--- config.mk ---
export PLATFORM = asap7
export DESIGN_NAME = scan_shift_ctrl
export DESIGN_NICKNAME = d
export VERILOG_FILES = /design/src/rtl/scan_ctrl_pkg.sv /design/src/rtl/scan_bit_counter.sv /design/src/rtl/scan_shift_ctrl.sv
export SDC_FILE = /design/constraint.sdc
export NUM_CORES = 1
export LEC_CHECK = 0
export BUFFER_PORTS_ARGS = -buffer_cell BUFx2_ASAP7_75t_R
export CAP_MARGIN = 20
export CORE_UTILIZATION = 50
export CORNER = BC
export DETAILED_ROUTE_END_ITERATION = 16
export PLACE_DENSITY = 0.79
export SYNTH_ARGS = -nofsm -noshare
export SYNTH_HDL_FRONTEND = slang
export SYNTH_SLANG_ARGS = --single-unit
export TNS_END_PERCENT = 10
--- constraint.sdc ---
# times in ps, capacitances in fF
create_clock -name clk -period 450 [get_ports clk]
set_input_delay 90 -clock clk [delete_from_list [all_inputs] [get_ports clk]]
set_output_delay 90 -clock clk [all_outputs]
set_load 2 [all_outputs]
--- src/rtl/scan_ctrl_pkg.sv ---
// scan_ctrl_pkg: shared definitions for the scan shift controller.
//   DEFAULT_CHAIN_LEN : default number of flops in the driven scan chain
//   state_t           : controller FSM states
package scan_ctrl_pkg;

  localparam int unsigned DEFAULT_CHAIN_LEN = 32;

  typedef enum logic [2:0] {
    ST_IDLE,
    ST_SHIFT_IN,
    ST_CAPTURE,
    ST_SHIFT_OUT,
    ST_RESP
  } state_t;

endpackage

--- src/rtl/scan_bit_counter.sv ---
// scan_bit_counter: saturating shift-bit counter, 0 .. LEN-1.
//   clk      : clock, rising edge
//   clr_     : asynchronous active-low reset
//   i_clear  : synchronous clear to 0 (priority over enable)
//   i_enable : advance by one per cycle; holds at terminal count
//   o_tc     : high while the count equals LEN-1
module scan_bit_counter
  import scan_ctrl_pkg::*;
#(
  parameter int unsigned LEN = DEFAULT_CHAIN_LEN
) (
  input  logic clk,
  input  logic clr_,
  input  logic i_clear,
  input  logic i_enable,
  output logic o_tc
);

  localparam int unsigned W = $clog2(LEN);
  localparam logic [W-1:0] TC = W'(LEN - 1);

  logic [W-1:0] r_count;

  always_ff @(posedge clk or negedge clr_) begin
    if (!clr_) begin
      r_count <= '0;
    end else if (i_clear) begin
      r_count <= '0;
    end else if (i_enable && (r_count != TC)) begin
      r_count <= r_count + W'(1);
    end
  end

  assign o_tc = (r_count == TC);

endmodule

--- src/rtl/scan_shift_ctrl.sv ---
// scan_shift_ctrl: loads a pattern into a scan chain, optionally pulses a
// functional capture and unloads the chain, then returns the unloaded data.
//   clk, clr_              : clock (rising edge), async active-low reset
//   req_valid/req_ready    : pattern request handshake
//   req_data, req_capture  : pattern (bit 0 shifted first), capture select
//   scan_se, scan_si       : chain scan enable and serial input (registered)
//   scan_so                : chain serial output
//   cap_pulse              : one-cycle capture strobe (registered)
//   rsp_valid/rsp_ready    : result handshake
//   rsp_data               : unloaded chain contents, first bit out at bit 0
//   busy                   : high whenever the FSM is not idle
module scan_shift_ctrl
  import scan_ctrl_pkg::*;
#(
  parameter int unsigned CHAIN_LEN = DEFAULT_CHAIN_LEN
) (
  input  logic                 clk,
  input  logic                 clr_,
  input  logic                 req_valid,
  output logic                 req_ready,
  input  logic [CHAIN_LEN-1:0] req_data,
  input  logic                 req_capture,
  output logic                 scan_se,
  output logic                 scan_si,
  input  logic                 scan_so,
  output logic                 cap_pulse,
  output logic                 rsp_valid,
  input  logic                 rsp_ready,
  output logic [CHAIN_LEN-1:0] rsp_data,
  output logic                 busy
);

  state_t               r_state;
  state_t               w_state_n;
  logic [CHAIN_LEN-1:0] r_sr;
  logic [CHAIN_LEN-1:0] w_sr_n;
  logic                 r_capture;
  logic                 w_capture_n;
  logic                 r_req_ready;
  logic                 r_scan_se;
  logic                 r_scan_si;
  logic                 r_cap_pulse;
  logic                 r_rsp_valid;
  logic                 w_tc;
  logic                 w_shifting;
  logic                 w_cnt_clear;

  assign w_shifting  = (r_state == ST_SHIFT_IN) || (r_state == ST_SHIFT_OUT);
  assign w_cnt_clear = !w_shifting;

  scan_bit_counter #(
    .LEN (CHAIN_LEN)
  ) u_bit_counter (
    .clk      (clk),
    .clr_     (clr_),
    .i_clear  (w_cnt_clear),
    .i_enable (w_shifting),
    .o_tc     (w_tc)
  );

  always_comb begin
    w_state_n   = r_state;
    w_sr_n      = r_sr;
    w_capture_n = r_capture;
    case (r_state)
      ST_IDLE: begin
        if (req_valid && r_req_ready) begin
          w_state_n   = ST_SHIFT_IN;
          w_sr_n      = req_data;
          w_capture_n = req_capture;
        end
      end
      ST_SHIFT_IN: begin
        w_sr_n = {scan_so, r_sr[CHAIN_LEN-1:1]};
        if (w_tc) begin
          w_state_n = r_capture ? ST_CAPTURE : ST_RESP;
        end
      end
      ST_CAPTURE: begin
        w_state_n = ST_SHIFT_OUT;
      end
      ST_SHIFT_OUT: begin
        w_sr_n = {scan_so, r_sr[CHAIN_LEN-1:1]};
        if (w_tc) begin
          w_state_n = ST_RESP;
        end
      end
      ST_RESP: begin
        if (rsp_ready) begin
          w_state_n = ST_IDLE;
        end
      end
      default: begin
        w_state_n = ST_IDLE;
      end
    endcase
  end

  // Registered outputs are decoded from the next state / next shift value so
  // they line up with the state they belong to, without combinational glitches.
  always_ff @(posedge clk or negedge clr_) begin
    if (!clr_) begin
      r_state     <= ST_IDLE;
      r_sr        <= '0;
      r_capture   <= 1'b0;
      r_req_ready <= 1'b0;
      r_scan_se   <= 1'b0;
      r_scan_si   <= 1'b0;
      r_cap_pulse <= 1'b0;
      r_rsp_valid <= 1'b0;
    end else begin
      r_state     <= w_state_n;
      r_sr        <= w_sr_n;
      r_capture   <= w_capture_n;
      r_req_ready <= (w_state_n == ST_IDLE);
      r_scan_se   <= (w_state_n == ST_SHIFT_IN) || (w_state_n == ST_SHIFT_OUT);
      r_scan_si   <= (w_state_n == ST_SHIFT_IN) ? w_sr_n[0] : 1'b0;
      r_cap_pulse <= (w_state_n == ST_CAPTURE);
      r_rsp_valid <= (w_state_n == ST_RESP);
    end
  end

  assign req_ready = r_req_ready;
  assign scan_se   = r_scan_se;
  assign scan_si   = r_scan_si;
  assign cap_pulse = r_cap_pulse;
  assign rsp_valid = r_rsp_valid;
  assign rsp_data  = r_sr;
  assign busy      = (r_state != ST_IDLE);

endmodule

# Yosys cells after proc, flatten, opt, wreduce, memory -nomap -nowiden
# Index checks and enable logic that the tools add are counted.
[word_totals]
reg_bits = 46
in_bits = 38
out_inout_bits = 38
word_cells = 45
[classes]
addsub = 1
eq_ne = 12
mux = 11
reduce_logical = 11
[op_table]
columns = ["op", "count"]
rows = [
  ["32-bit case mux with 2 select lines", 1],
  ["32-bit 2-to-1 mux", 1],
  ["3-bit 2-to-1 mux", 5],
  ["3-bit case mux with 5 select lines", 1],
  ["3-bit by 2-bit == test with 1-bit output, second input constant", 4],
  ["5-bit 2-to-1 mux", 2],
  ["3-bit by 1-bit == test with 1-bit output, second input constant", 2],
  ["3-bit == test, second input constant", 2],
  ["3-bit zero test", 2],
  ["5-bit by 1-bit adder with 5-bit output, second input constant", 1],
  ["5-bit == test, second input constant", 1],
  ["5-bit != test, second input constant", 1],
  ["2-bit != test, second input constant", 2],
  ["2-bit AND reduction", 2],
  ["3-bit nonzero test", 1],
  ["1-bit logical AND", 2],
  ["1-bit logical OR", 2],
  ["2-bit nonzero test", 1],
  ["2-bit OR reduction", 1],
  ["1-bit 2-to-1 mux", 1],
]

# Longest topological paths before layout
# Gate-level depths: netlist (run 1).
[depth]
word_depth = 5
depth_mapped = 7
depth_no_buf = 5

# Modules after synthesis
# A second synthesis (run 1) with hierarchy kept.
[unflattened]
cells_unflattened = 206
hier_area_um2 = 31.843
[by_module_without_submodules]
columns = ["mod", "instances", "cells_each", "area_per_inst_um2", "seq_area_each_um2"]
rows = [
  ["scan_shift_ctrl", 1, 179, 27.746, 14.784],
  ["scan_bit_counter", 1, 27, 4.097, 1.895],
]

# Worst setup path before layout (run 1)
# No wires, ideal clock.
[synth_path]
kind = "input-to-reg"
startpoint = "input req_valid"
endpoint = "register r_sr[20] (netlist: rsp_data[20])"
setup_time_ps = 14.9
arrival_ps = 164.8
required_ps = 435.1
slack_ps = 270.3
path_stages = 5
n_path_buf = 2
path_cell_list = "AO32x1 -> BUFx6f -> BUFx12f -> NOR2x1 -> AO221x1"
[synth_via]
elab_chain_len = 3
[synth_rtl]
columns = ["item", "line_no", "source"]
rows = [
  ["start: declaration", "scan_shift_ctrl.sv:19", "input logic req_valid,"],
  ["1-bit logical AND", "scan_shift_ctrl.sv:67", "if (req_valid && r_req_ready) begin"],
  ["2-bit != test (no line)", "-", ""],
  ["2-bit AND reduction (no line)", "-", ""],
  ["end signal: assignment", "scan_shift_ctrl.sv:113", "r_sr <= w_sr_n;"],
  ["end: declaration", "scan_shift_ctrl.sv:35", "logic [CHAIN_LEN-1:0] r_sr;"],
]
# No other way between the ends.
# A chain may end at the register's enable or synchronous reset.

==> results.rst, run 1 <==
.. list-table::
   :header-rows: 1

   * - Metric
     - Value
   * - Share of the yosys chip area belonging to registers
     - 53.53%
   * - Area of the multi-input gates
     - 10.75 sq um
   * - Syn Std Cell Area
     - just over 30 sq um
   * - FILL cells
     - roughly 340
   * - M2 routed wirelength after detailed routing
     - between 200 and 250 microns
   * - Quantity of hold-fixing buffers added after cts
     - 0
   * - Leak pwr
     - 0.01508 uW
   * - Area enclosed by the die boundary
     - between 90 and 100 sq um
   * - Pin slew with the least headroom to its limit
     - approximately 140 ps
   * - Share of final-layout standard cells stronger than drive strength 1
     - a little under a third
   * - Worst max-slew margin expressed relative to the limit
     - 55.27%
   * - Residual DRC
     - 0
   * - Boundary Pins
     - 76
   * - Total of warnings raised by yosys
     - 1
   * - Max FFs per register
     - 32
   * - Final Cell Area
     - around 39 sq um
   * - Maximum number of pins on one net before global-route repair
     - between 40 and 50
   * - TritonCTS sink count
     - 44
   * - Nets@finish
     - ~350
   * - M3 wire length
     - approximately 280 microns
   * - Finish-stage setup viols
     - 0
   * - Class of the tightest hold or removal check
     - flop to flop
   * - Slew Limit Fails
     - 0
   * - Total instance count after detailed placement
     - between 300 and 400
   * - M4 WL post-DR
     - just over 80 microns
   * - Share of the clock period used by the worst path
     - 57.46%
   * - Maximum buffer depth of the clock tree
     - 2
   * - Number of global-route vias before repair
     - 2,183
   * - Run status
     - finished clean
   * - Overflow left after global routing
     - 0
   * - Final-layout setup total negative slack
     - 0 ps
   * - Critical Path AT
     - about 290 ps
   * - Number of cells produced by synthesis
     - just under 200
   * - Post-CTS Setup Bufs
     - 0
   * - Worst-case vdd ir drop
     - about 3000 uV
   * - Horiz. Die Dim
     - ~9.9 microns
   * - Required arrival time at the worst endpoint
     - 480 ps
   * - Overall routing resource usage
     - just under 8%
   * - Register bit total from synthesis
     - 44
   * - Starting density of the core
     - a little over half
   * - Footprint of the flip-flops and latches
     - 16.68 sq um
   * - Largest fanout on the critical path
     - 18
   * - Clock tree from TritonCTS
     - done
   * - Reported max-cap violation count
     - 0
   * - Kind of critical path
     - flop to flop
   * - Most area-consuming cells after synthesis
     - DFFASRHQNx1_ASAP7_75t_R 54%, AO221x1_ASAP7_75t_R 15%, NOR2x1_ASAP7_75t_R 9.3%
   * - Max Clock Skew
     - between 4 and 5 ps
   * - Unique masters post-synth
     - 26
   * - Max Fclk
     - between 3000 and 4000 MHz
   * - Detailed-router iteration count before antenna repair
     - 4
   * - Die Height
     - 9.893 microns
   * - Wire length per cell
     - roughly 1.7 microns
   * - Clock period minus final worst setup slack
     - approximately 260 ps
   * - Post-DR vias/cell
     - approximately 6.1
   * - Placed instance area
     - about 39 sq um
   * - Routability congestion estimate from global placement
     - about 0.53
   * - Unrepaired setup endpoints after global routing
     - false
   * - Number of endpoints with negative hold slack in the final report
     - 0
   * - Clock-pin slew on the worst setup and hold paths
     - between 20 and 30 ps
   * - Number of DRC violations after detailed-routing iteration 0
     - 107
   * - Post-synthesis to final-layout area growth
     - 26.16%
   * - Library cell occupying the most area in the post-synthesis netlist
     - DFFASRHQNx1_ASAP7_75t_R
   * - # port buffers
     - 75
   * - H-tree depth
     - 2
   * - Power Density
     - 15,320 nW/um^2
   * - Number of buffers created by CTS
     - 5
   * - Core ar.
     - between 50 and 60 sq um
   * - Clk Tree Root Cell
     - BUFx2_ASAP7_75t_R
   * - Wire length of the first global-routing pass
     - about 980 microns
   * - Clock latency at the later pin of the worst-skew pair
     - 40 ps
   * - Share of the synthesized area in the top cell type
     - between 50% and 60%
   * - CTS resizes
     - 0
   * - Final std cells w/o fill
     - 370
   * - DP Wirelength
     - 446.1 microns
   * - Count of vias placed by the detailed router
     - 2,250
   * - Number of diodes added for antenna fixing
     - 0
   * - Count of nets left with antenna violations after detail routing
     - 0
   * - Detailed-route wire length
     - 612 microns
   * - Startpoint Class
     - flop
   * - Core Rows
     - 28
   * - Critical Path Sink Type
     - flop
   * - Mean instance size in the synthesized netlist
     - 0.1566 sq um
## layout by cell type (no fill, tap or decap)
cell type / synthesis / layout
OR3x1_ASAP7_75t_R: 3 / 3
DFFASRHQNx1_ASAP7_75t_R: 44 / 44
NOR2x1_ASAP7_75t_R: 33 / 33
OA33x2_ASAP7_75t_R: 1 / 1
INVx2_ASAP7_75t_R: 1 / 1
OA21x2_ASAP7_75t_R: 2 / 2
INVx3_ASAP7_75t_R: 0 / 1
NAND2x1_ASAP7_75t_R: 5 / 5
OA211x2_ASAP7_75t_R: 3 / 3
OR2x2_ASAP7_75t_R: 1 / 1
BUFx3_ASAP7_75t_R: 0 / 1
BUFx12_ASAP7_75t_R: 0 / 1
TIEHIx1_ASAP7_75t_R: 1 / 44
INVx1_ASAP7_75t_R: 43 / 43
AND3x1_ASAP7_75t_R: 5 / 5
AND2x2_ASAP7_75t_R: 2 / 2
OR5x1_ASAP7_75t_R: 1 / 1
AND3x2_ASAP7_75t_R: 1 / 1
AO21x1_ASAP7_75t_R: 1 / 1
OAI21x1_ASAP7_75t_R: 2 / 2
AO32x1_ASAP7_75t_R: 2 / 2
AO221x1_ASAP7_75t_R: 31 / 31
INVx4_ASAP7_75t_R: 1 / 1
OR4x1_ASAP7_75t_R: 2 / 2
AOI21x1_ASAP7_75t_R: 1 / 1
NOR2x2_ASAP7_75t_R: 1 / 1
BUFx2_ASAP7_75t_R: 6 / 81
## cell type report
| type | instances | share of cell area, % |
|---|---|---|
| Sequential cell | 44 | 42.43 |
| Multi-Input combinational cell | 97 | 27.34 |
| Timing Repair Buffer | 76 | 14.13 |
| Inverter | 45 | 5.156 |
| Tie cell | 44 | 4.896 |
| Tap cell | 56 | 4.154 |
| Clock buffer | 7 | 1.706 |
| Clock inverter | 1 | 0.1855 |
## layer usage
layer / vias to the layer above / track usage, % / part of all wire, %
M6: 0 / 0 / 0
M2: 1188 / 16.81 / 36
M7: - / 0 / 0
M4: 37 / 3.679 / 13
M3: 172 / 14.53 / 46
M5: 0 / 3.144 / 5.1
M1: 853 / - / -
## Yosys cell counts
library cell	count
DFFASRHQNx1_ASAP7_75t_R	44
INVx1_ASAP7_75t_R	43
NOR2x1_ASAP7_75t_R	33
AO221x1_ASAP7_75t_R	31
BUFx2_ASAP7_75t_R	6
AND3x1_ASAP7_75t_R	5
NAND2x1_ASAP7_75t_R	5
BUFx12f_ASAP7_75t_R	3
BUFx6f_ASAP7_75t_R	3
OA211x2_ASAP7_75t_R	3
OR3x1_ASAP7_75t_R	3
AND2x2_ASAP7_75t_R	2
AO32x1_ASAP7_75t_R	2
OA21x2_ASAP7_75t_R	2
OAI21x1_ASAP7_75t_R	2
OR4x1_ASAP7_75t_R	2
AND3x2_ASAP7_75t_R	1
AO21x1_ASAP7_75t_R	1
AOI21x1_ASAP7_75t_R	1
INVx2_ASAP7_75t_R	1
INVx4_ASAP7_75t_R	1
NOR2x2_ASAP7_75t_R	1
OA33x2_ASAP7_75t_R	1
OR2x2_ASAP7_75t_R	1
OR5x1_ASAP7_75t_R	1
TIEHIx1_ASAP7_75t_R	1
## where the power goes
group	switching, uW	internal [uW]	total (uW)
registers	50.2	214	264
logic	132	126	258
clock network	46.0	34.1	80.2
## path summary, 6_finish.rpt
| path | from | endpoint | slack [ps] | depth (start not counted) |
|---|---|---|---|---|
| min in group asynchronous | clr_ | rsp_data[22] | 69 | 1 |
| min reg2reg | u_bit_counter.r_count[4] | u_bit_counter.r_count[4] | 47 | 1 |
| max in group asynchronous | clr_ | rsp_data[11] | 348 | 1 |
| max reg2reg | scan_se | scan_si | 191 | 5 |
| min | u_bit_counter.r_count[4] | u_bit_counter.r_count[4] | 47 | 1 |
| max | scan_se | scan_si | 191 | 5 |
## worst max-delay path: stages, from the launching register on
cell,delay (ps)
DFFASRHQNx1_ASAP7_75t_R,64
AND3x1_ASAP7_75t_R,24
AO32x1_ASAP7_75t_R,65
BUFx3_ASAP7_75t_R,47
NOR2x1_ASAP7_75t_R,15
OA211x2_ASAP7_75t_R,21
## cells by family after synthesis
| kind of cell | synth area share [%] |
|---|---|
| buffers and inverters | 11.84 |
| AND/OR/NAND/NOR | 15.58 |
| flip-flops | 53.53 |
| AO/OA/AOI/OAI | 18.91 |
| other | 0.1404 |
## through the flow
step,power [uW],hold WS (ps),util (%),setup WS [ps]
floorplan,465.3,44.18,-,270.3
global placement,523.6,47.00,65.15,185.0
global route,624.5,48.62,66.40,188.6
CTS,605.3,47.54,66.40,196.0
detailed placement,526.3,47.24,65.15,181.6
finish,602.3,47.48,66.40,191.4
No activity file was read; power rests on OpenSTA's default activity.
==> run 2, diff against run 1 <==
--- a/config.mk
+++ b/config.mk
@@ -5,12 +5,13 @@
 export SDC_FILE = /design/constraint.sdc
 export NUM_CORES = 1
 export LEC_CHECK = 0
+export ABC_AREA = 1
 export BUFFER_PORTS_ARGS = -buffer_cell BUFx2_ASAP7_75t_R
 export CAP_MARGIN = 20
-export CORE_UTILIZATION = 50
+export CORE_UTILIZATION = 47
 export CORNER = BC
 export DETAILED_ROUTE_END_ITERATION = 16
-export PLACE_DENSITY = 0.79
+export PLACE_DENSITY = 0.77
 export SYNTH_ARGS = -nofsm -noshare
 export SYNTH_HDL_FRONTEND = slang
 export SYNTH_SLANG_ARGS = --single-unit
==> constraint.sdc (replaced) <==
# times in ps, capacitances in fF
create_clock -name clk -period 230 [get_ports clk]
set_input_delay 46 -clock clk [delete_from_list [all_inputs] [get_ports clk]]
set_output_delay 46 -clock clk [all_outputs]
set_load 2 [all_outputs]
==> run 2 against run 1 <==
Against the previous run:
- clock-buffer cell count fell by 2
- first-iteration DRC count fell by 40%
- non-clock buffer count rose by 5
- utilization fell by 3.9 points
- flip-flop and latch count did not move
- setup slack got worse by 170 ps
- combinational power rose to 2.5 times the previous value
- cell area rose by 6.4%
- fmax rose by 24%
- power rose by 120%
- critical path type unchanged
==> results.rst, run 2 <==
.. list-table::
   :header-rows: 1

   * - Metric
     - Value
   * - Critical Path Sink Type
     - flop
   * - Total instance count after detailed placement
     - a little under 400
   * - Count of nets left with antenna violations after detail routing
     - 0
   * - Max FFs per register
     - 32
   * - H-tree depth
     - 2
   * - Starting density of the core
     - 48.87%
   * - Commonest non-fill, non-tap cell in the layout
     - BUFx2_ASAP7_75t_R
   * - Top library cells by usage in the layout, fill and taps aside
     - 80 x BUFx2_ASAP7_75t_R, 44 x INVx1_ASAP7_75t_R, 44 x DFFASRHQNx1_ASAP7_75t_R, 44 x TIEHIx1_ASAP7_75t_R
   * - Slew Limit Fails
     - 0
   * - Post-CTS Setup Bufs
     - 0
   * - Clk Tree Root Cell
     - BUFx2_ASAP7_75t_R
   * - Maximum number of pins on one net before global-route repair
     - 45
   * - Post-synthesis to final-layout area growth
     - 27.86%
   * - Slowest cell on crit path
     - DFFASRHQNx1_ASAP7_75t_R
   * - Worst max-slew margin expressed relative to the limit
     - a little over half
   * - Kind of critical path
     - flop to flop
   * - TritonCTS sink count
     - 44
   * - Pin slew with the least headroom to its limit
     - between 100 and 150 ps
   * - Leak pwr
     - 0.01758 uW
   * - M4 WL post-DR
     - 66 microns
   * - Series of cell instances along the critical path
     - INVx3, NOR2x2, INVx3, BUFx3, NOR2x1, NAND2x1, AOI21x1, NOR2x1
   * - M2 routed wirelength after detailed routing
     - 223 microns
   * - Max Fclk
     - 4809 MHz
   * - Combinational fraction of design power
     - 49.4%
   * - Startpoint Class
     - flop
   * - M3 wire length
     - 299 microns
   * - Total of warnings raised by yosys
     - 1
   * - Register bit total from synthesis
     - 44
   * - Core ar.
     - between 60 and 70 sq um
   * - Most common flop cell mapped by yosys
     - DFFASRHQNx1_ASAP7_75t_R
   * - Switching fraction of total power
     - ~43%
   * - Required arrival time at the worst endpoint
     - about 260 ps
   * - Reported max-cap violation count
     - 0
   * - Horiz. Die Dim
     - slightly above 10 microns
   * - Routability congestion estimate from global placement
     - 0.5144
   * - Clock-pin slew on the worst setup and hold paths
     - roughly 30 ps
   * - Share of the synthesized area in the top cell type
     - about 50%
   * - Power Density
     - between 30,000 and 40,000 nW/um^2
   * - Syn Std Cell Area
     - between 30 and 40 sq um
   * - Critical Path AT
     - roughly 240 ps
   * - Detailed-router iteration count before antenna repair
     - 2
   * - Class of the tightest hold or removal check
     - input port to flop
   * - Run status
     - finished clean
   * - Overflow left after global routing
     - 0
   * - DP Wirelength
     - ~480 microns
   * - Clock latency at the later pin of the worst-skew pair
     - a little over 40 ps
   * - Count of vias placed by the detailed router
     - approximately 2,400
   * - Wire length of the first global-routing pass
     - 1.045 mm
   * - Residual DRC
     - 0
   * - Number of diodes added for antenna fixing
     - 0
   * - Area enclosed by the die boundary
     - approximately 110 sq um
   * - Max Clock Skew
     - between 4 and 5 ps
   * - Share of final-layout standard cells stronger than drive strength 1
     - around a third
   * - Post-DR vias/cell
     - between 5 and 6
   * - Mean instance size in the synthesized netlist
     - around 0.15 sq um
   * - Number of cells produced by synthesis
     - roughly 210
   * - Proportion of register bits with asynchronous set or reset after synthesis
     - between 90% and 100%
   * - Nets@finish
     - about 370
   * - Clock period minus final worst setup slack
     - approximately 210 ps
   * - Quantity of hold-fixing buffers added after cts
     - 0
   * - Worst-case vdd ir drop
     - 5949 uV
   * - Unrepaired setup endpoints after global routing
     - false
   * - Path depth of the worst reg2reg path
     - 8
   * - Core Rows
     - 30
   * - Unique masters post-synth
     - 24
   * - Largest fanout on the critical path
     - 21
   * - Switching power summed over all nets
     - between 500 and 600 uW
   * - Part of the total power dissipated in the clock network
     - under 10%
   * - Number of buffers created by CTS
     - 5
   * - Number of DRC violations after detailed-routing iteration 0
     - 64
   * - Maximum buffer depth of the clock tree
     - 2
   * - Die Height
     - between 10 and 15 microns
   * - Clock tree from TritonCTS
     - done
   * - Share of the yosys chip area belonging to registers
     - about half
   * - Library cell occupying the most area in the post-synthesis netlist
     - DFFASRHQNx1_ASAP7_75t_R
   * - Most area-consuming cells after synthesis
     - DFFASRHQNx1_ASAP7_75t_R 51%, OAI22x1_ASAP7_75t_R 8.0%, OAI21x1_ASAP7_75t_R 6.4%
   * - Most frequent cells after synthesis
     - 44 x DFFASRHQNx1_ASAP7_75t_R, 44 x INVx1_ASAP7_75t_R, 18 x OAI21x1_ASAP7_75t_R, 18 x OAI22x1_ASAP7_75t_R, 17 x AO21x2_ASAP7_75t_R
   * - Wire length per cell
     - between 1.5 and 2 microns
   * - Boundary Pins
     - 76
   * - CTS resizes
     - 0
   * - Slowest cell delay on critical path
     - slightly above 60 ps
   * - Share of the clock period used by the worst path
     - between 90 and 100%
   * - Finish-stage setup viols
     - 0
   * - Internal cell power
     - between 700 and 800 uW
   * - Final-layout setup total negative slack
     - 0 ps
   * - Overall routing resource usage
     - about 7.5%
   * - Number of global-route vias before repair
     - 2,269
   * - Final std cells w/o fill
     - 393
   * - Number of endpoints with negative hold slack in the final report
     - 0
   * - Flop pwr share
     - 41.0%
   * - Detailed-route wire length
     - around 630 microns
   * - Worst Hold Path Cells
     - 3
   * - # port buffers
     - between 70 and 80
-- run 2: path summary, 6_finish.rpt --
kind / from / end / slack (ps)
setup / recovery: rsp_valid / req_ready / 22
hold / removal: req_data[29] / rsp_data[29] / 12
setup reg to reg: rsp_valid / req_ready / 22
hold reg to reg: rsp_data[1] / rsp_data[1] / 39
max in group asynchronous: clr_ / rsp_data[31] / 172
min in group asynchronous: clr_ / rsp_data[23] / 25
-- run 2: metrics by stage --
step / area, sq um / util [%] / hold slack (ps) / power (uW) / setup WS, ps
finish: 41.82 / 62.48 / 12.35 / 1327 / 22.05
CTS: 41.82 / 62.48 / 12.19 / 1335 / 22.43
global route: 41.82 / 62.48 / 10.16 / 1378 / 13.10
detailed placement: 41.31 / 61.72 / 38.23 / 1213 / 24.58
global placement: 41.31 / 61.72 / 37.92 / 1206 / 27.34
floorplan: 34.58 / - / 29.10 / 1051 / 38.72
-- run 2: layout make-up --
type	instances	area [sq um]
clock buffers	5	0.3645
clock inverters	2	0.1458
fillers	412	25.11
inverters	47	2.129
multi-input cells	110	12.71
flip-flops and latches	44	16.68
well taps	60	1.750
tie cells	44	1.925
repair buffers	81	6.109
-- run 2: metal layers --
metal / vias to the layer above / part of all wire (%) / track usage (%)
M1: 887 / - / -
M2: 1262 / 35 / 16.27
M3: 160 / 47 / 14.23
M4: 48 / 10 / 2.732
M5: 0 / 6.9 / 3.855
M6: 0 / 0 / 0
M7: - / 0 / 0
-- run 2: kinds of logic after synthesis --
| family | after synthesis | share of synthesized area [%] |
|---|---|---|
| buffers and inverters | 58 | 9.987 |
| DFF | 44 | 51.00 |
| other | 1 | 0.1337 |
| and+or+nand+nor | 35 | 10.21 |
| AOI/OAI and AO/OA | 75 | 28.67 |
-- run 2: critical path, delay by kind of cell, from the launching register on --
family                 cells  cell delay (ps)
and+or+nand+nor            4               59
DFF                        1               62
buffers and inverters      3               63
AOI/OAI and AO/OA          1               10
-- run 2: power by group through the flow --
stage          logic (uW)  registers, uW  clock network [uW]
2_1_floorplan         517            534                   0
3_3_place_gp          655            551                   0
3_5_place_dp          659            553                   0
4_1_cts               662            544                 129
5_1_grt               689            552                 137
6_report              656            543                 128
==> run 3, diff against run 2 <==
--- a/config.mk
+++ b/config.mk
@@ -8,10 +8,12 @@
 export ABC_AREA = 1
 export BUFFER_PORTS_ARGS = -buffer_cell BUFx2_ASAP7_75t_R
 export CAP_MARGIN = 20
-export CORE_UTILIZATION = 47
+export CORE_MARGIN = 2
+export CORE_UTILIZATION = 49
 export CORNER = BC
+export CTS_BUF_LIST = BUFx8_ASAP7_75t_R
 export DETAILED_ROUTE_END_ITERATION = 16
-export PLACE_DENSITY = 0.77
+export PLACE_DENSITY = 0.9
 export SYNTH_ARGS = -nofsm -noshare
 export SYNTH_HDL_FRONTEND = slang
 export SYNTH_SLANG_ARGS = --single-unit
==> run 3 against run 2 <==
Against the previous run:
- sequential share of layout area shrank 0.70 points
- critical path type unchanged
- largest power group unchanged
- critical path depth down 1
- flip-flop and latch count unchanged
- first-iteration DRC count up 4.7%
- clock skew is 2.3 ps lower
- combinational power rose by 2%
- die area increased by 38%
- non-clock buffer count grew 1
- sequential power increased by 1%
- global-route usage shrank 1.3 points
==> results.rst, run 3 (synthesis results as in run 2) <==
.. list-table::
   :header-rows: 1

   * - Metric
     - Value
   * - Class of the tightest hold or removal check
     - input port to flop
   * - Commonest non-fill, non-tap cell in the layout
     - BUFx2_ASAP7_75t_R
   * - Required arrival time at the worst endpoint
     - roughly 260 ps
   * - Detailed-route wire length
     - roughly 750 microns
   * - Leak pwr
     - about 0.018 uW
   * - Share of final-layout standard cells stronger than drive strength 1
     - 34.33%
   * - Core Rows
     - 29
   * - Origin of the worst min-delay path
     - req_data[31]
   * - CTS resizes
     - 0
   * - Number of global-route vias before repair
     - approximately 2,300
   * - Worst-case vdd ir drop
     - ~7200 uV
   * - Post-CTS Setup Bufs
     - 0
   * - Power Density
     - roughly 34,000 nW/um^2
   * - Top library cells by usage in the layout, fill and taps aside
     - 75 x BUFx2_ASAP7_75t_R, 44 x INVx1_ASAP7_75t_R, 44 x DFFASRHQNx1_ASAP7_75t_R, 44 x TIEHIx1_ASAP7_75t_R
   * - Core ar.
     - about 63 sq um
   * - Number of buffers created by CTS
     - 5
   * - DP Wirelength
     - 590.1 microns
   * - Maximum buffer depth of the clock tree
     - 2
   * - Detailed-router iteration count before antenna repair
     - 3
   * - Slew Limit Fails
     - 0
   * - Wire length of the first global-routing pass
     - about 1.2 mm
   * - Starting density of the core
     - ~52%
   * - Count of vias placed by the detailed router
     - roughly 2,400
   * - Wire length per cell
     - approximately 1.9 microns
   * - Clock period minus final worst setup slack
     - ~210 ps
   * - Final Hold Slack
     - between 15 and 20 ps
   * - Residual DRC
     - 0
   * - Max Fclk
     - roughly 4700 MHz
   * - Share of the clock period used by the worst path
     - just over 90%
   * - Critical Path Sink Type
     - flop
   * - Largest fanout on the critical path
     - 16
   * - Area enclosed by the die boundary
     - 148.1 sq um
   * - Kind of critical path
     - flop to flop
   * - Number of diodes added for antenna fixing
     - 0
   * - Worst max-slew margin expressed relative to the limit
     - 52.54%
   * - Maximum number of pins on one net before global-route repair
     - between 40 and 50
   * - Startpoint Class
     - flop
   * - Overflow left after global routing
     - 0
   * - # port buffers
     - between 70 and 80
   * - Reported max-cap violation count
     - 0
   * - Post-DR vias/cell
     - 6.109
   * - Unrepaired setup endpoints after global routing
     - false
   * - Overall routing resource usage
     - 6.171%
   * - Post-synthesis to final-layout area growth
     - 30.14%
   * - Clk Tree Root Cell
     - BUFx8_ASAP7_75t_R
   * - Nets@finish
     - 372
   * - Post-layout power
     - ~1400 uW
   * - Die Height
     - between 10 and 15 microns
   * - Finish-stage setup viols
     - 0
   * - Clock tree from TritonCTS
     - done
   * - Pin slew with the least headroom to its limit
     - 151.9 ps
   * - Quantity of hold-fixing buffers added after cts
     - 0
   * - Reg-to-Reg Start
     - scan_se
   * - Count of nets left with antenna violations after detail routing
     - 0
   * - Final-layout setup total negative slack
     - 0 ps
   * - TritonCTS sink count
     - between 40 and 50
   * - Clock-pin slew on the worst setup and hold paths
     - 13 ps
   * - Max Clock Skew
     - 1.952 ps
   * - Critical Path AT
     - 246 ps
   * - H-tree depth
     - 2
   * - CP Launch Point
     - scan_se
   * - Boundary Pins
     - 76
   * - Number of DRC violations after detailed-routing iteration 0
     - 67
   * - Run status
     - finished clean
   * - Horiz. Die Dim
     - around 12 microns
   * - Routability congestion estimate from global placement
     - around 0.55
   * - Clock latency at the later pin of the worst-skew pair
     - ~37 ps
   * - Post-layout utilization of the core
     - 67.10%
   * - Max FFs per register
     - 32
   * - Number of endpoints with negative hold slack in the final report
     - 0
-- run 3: cell types whose count changed in the layout (fill, tap and decap cells not counted) --
cell,delta
BUFx2_ASAP7_75t_R,-5
BUFx6f_ASAP7_75t_R,+1
BUFx8_ASAP7_75t_R,+6
INVx2_ASAP7_75t_R,+2
INVx3_ASAP7_75t_R,-2
-- run 3: power breakdown --
part	internal [uW]	switching (uW)
Clock	121	99.5
Sequential	423	126
Combinational	311	358
Total	855	584
-- run 3: layout make-up --
class / instances / area (sq um)
clock buffer: 6 / 1.050
multi-input combinational: 110 / 12.71
fill: 353 / 20.86
tap: 58 / 1.691
timing repair buffer: 82 / 6.255
tie: 44 / 1.925
clock inverter: 2 / 0.1166
inverter: 47 / 2.129
sequential: 44 / 16.68
-- run 3: path summary, 6_finish.rpt --
kind | to | slack [ps] | depth (start not counted)
max in group asynchronous | rsp_data[13] | 164 | 1
min in group asynchronous | rsp_data[23] | 33 | 1
max | rsp_data[18] | 17 | 7
min | rsp_data[31] | 19 | 3
min reg2reg | rsp_data[8] | 38 | 1
max reg2reg | rsp_data[18] | 17 | 7
-- run 3: through the flow --
step / setup slack [ps] / area [sq um] / cells
2_1_floorplan: 38.72 / 34.58 / 256
3_3_place_gp: 26.36 / 41.39 / 385
3_5_place_dp: 23.62 / 41.39 / 385
4_1_cts: 21.84 / 42.56 / 393
5_1_grt: 10.99 / 42.56 / 393
6_report: 16.62 / 42.56 / 393
-- run 3: critical path, cell delays in order, from the launching register on --
cell and delay (ps):
DFFASRHQNx1_ASAP7_75t_R 65, NAND2x1_ASAP7_75t_R 25, NOR2x1_ASAP7_75t_R 14, NAND2x1_ASAP7_75t_R 17
INVx2_ASAP7_75t_R 25, BUFx6f_ASAP7_75t_R 26, AOI22x1_ASAP7_75t_R 16, OAI21x1_ASAP7_75t_R 10
-- run 3: routing by layer --
layer | part of all wire (%) | global-route usage, % | routed length [microns]
M3 | 45 | 11.41 | 336
M6 | 0 | 0 | 0
M2 | 36 | 13.35 | 269
M4 | 14 | 3.478 | 106
M7 | 0 | 0 | 0
M5 | 5.1 | 2.180 | 38
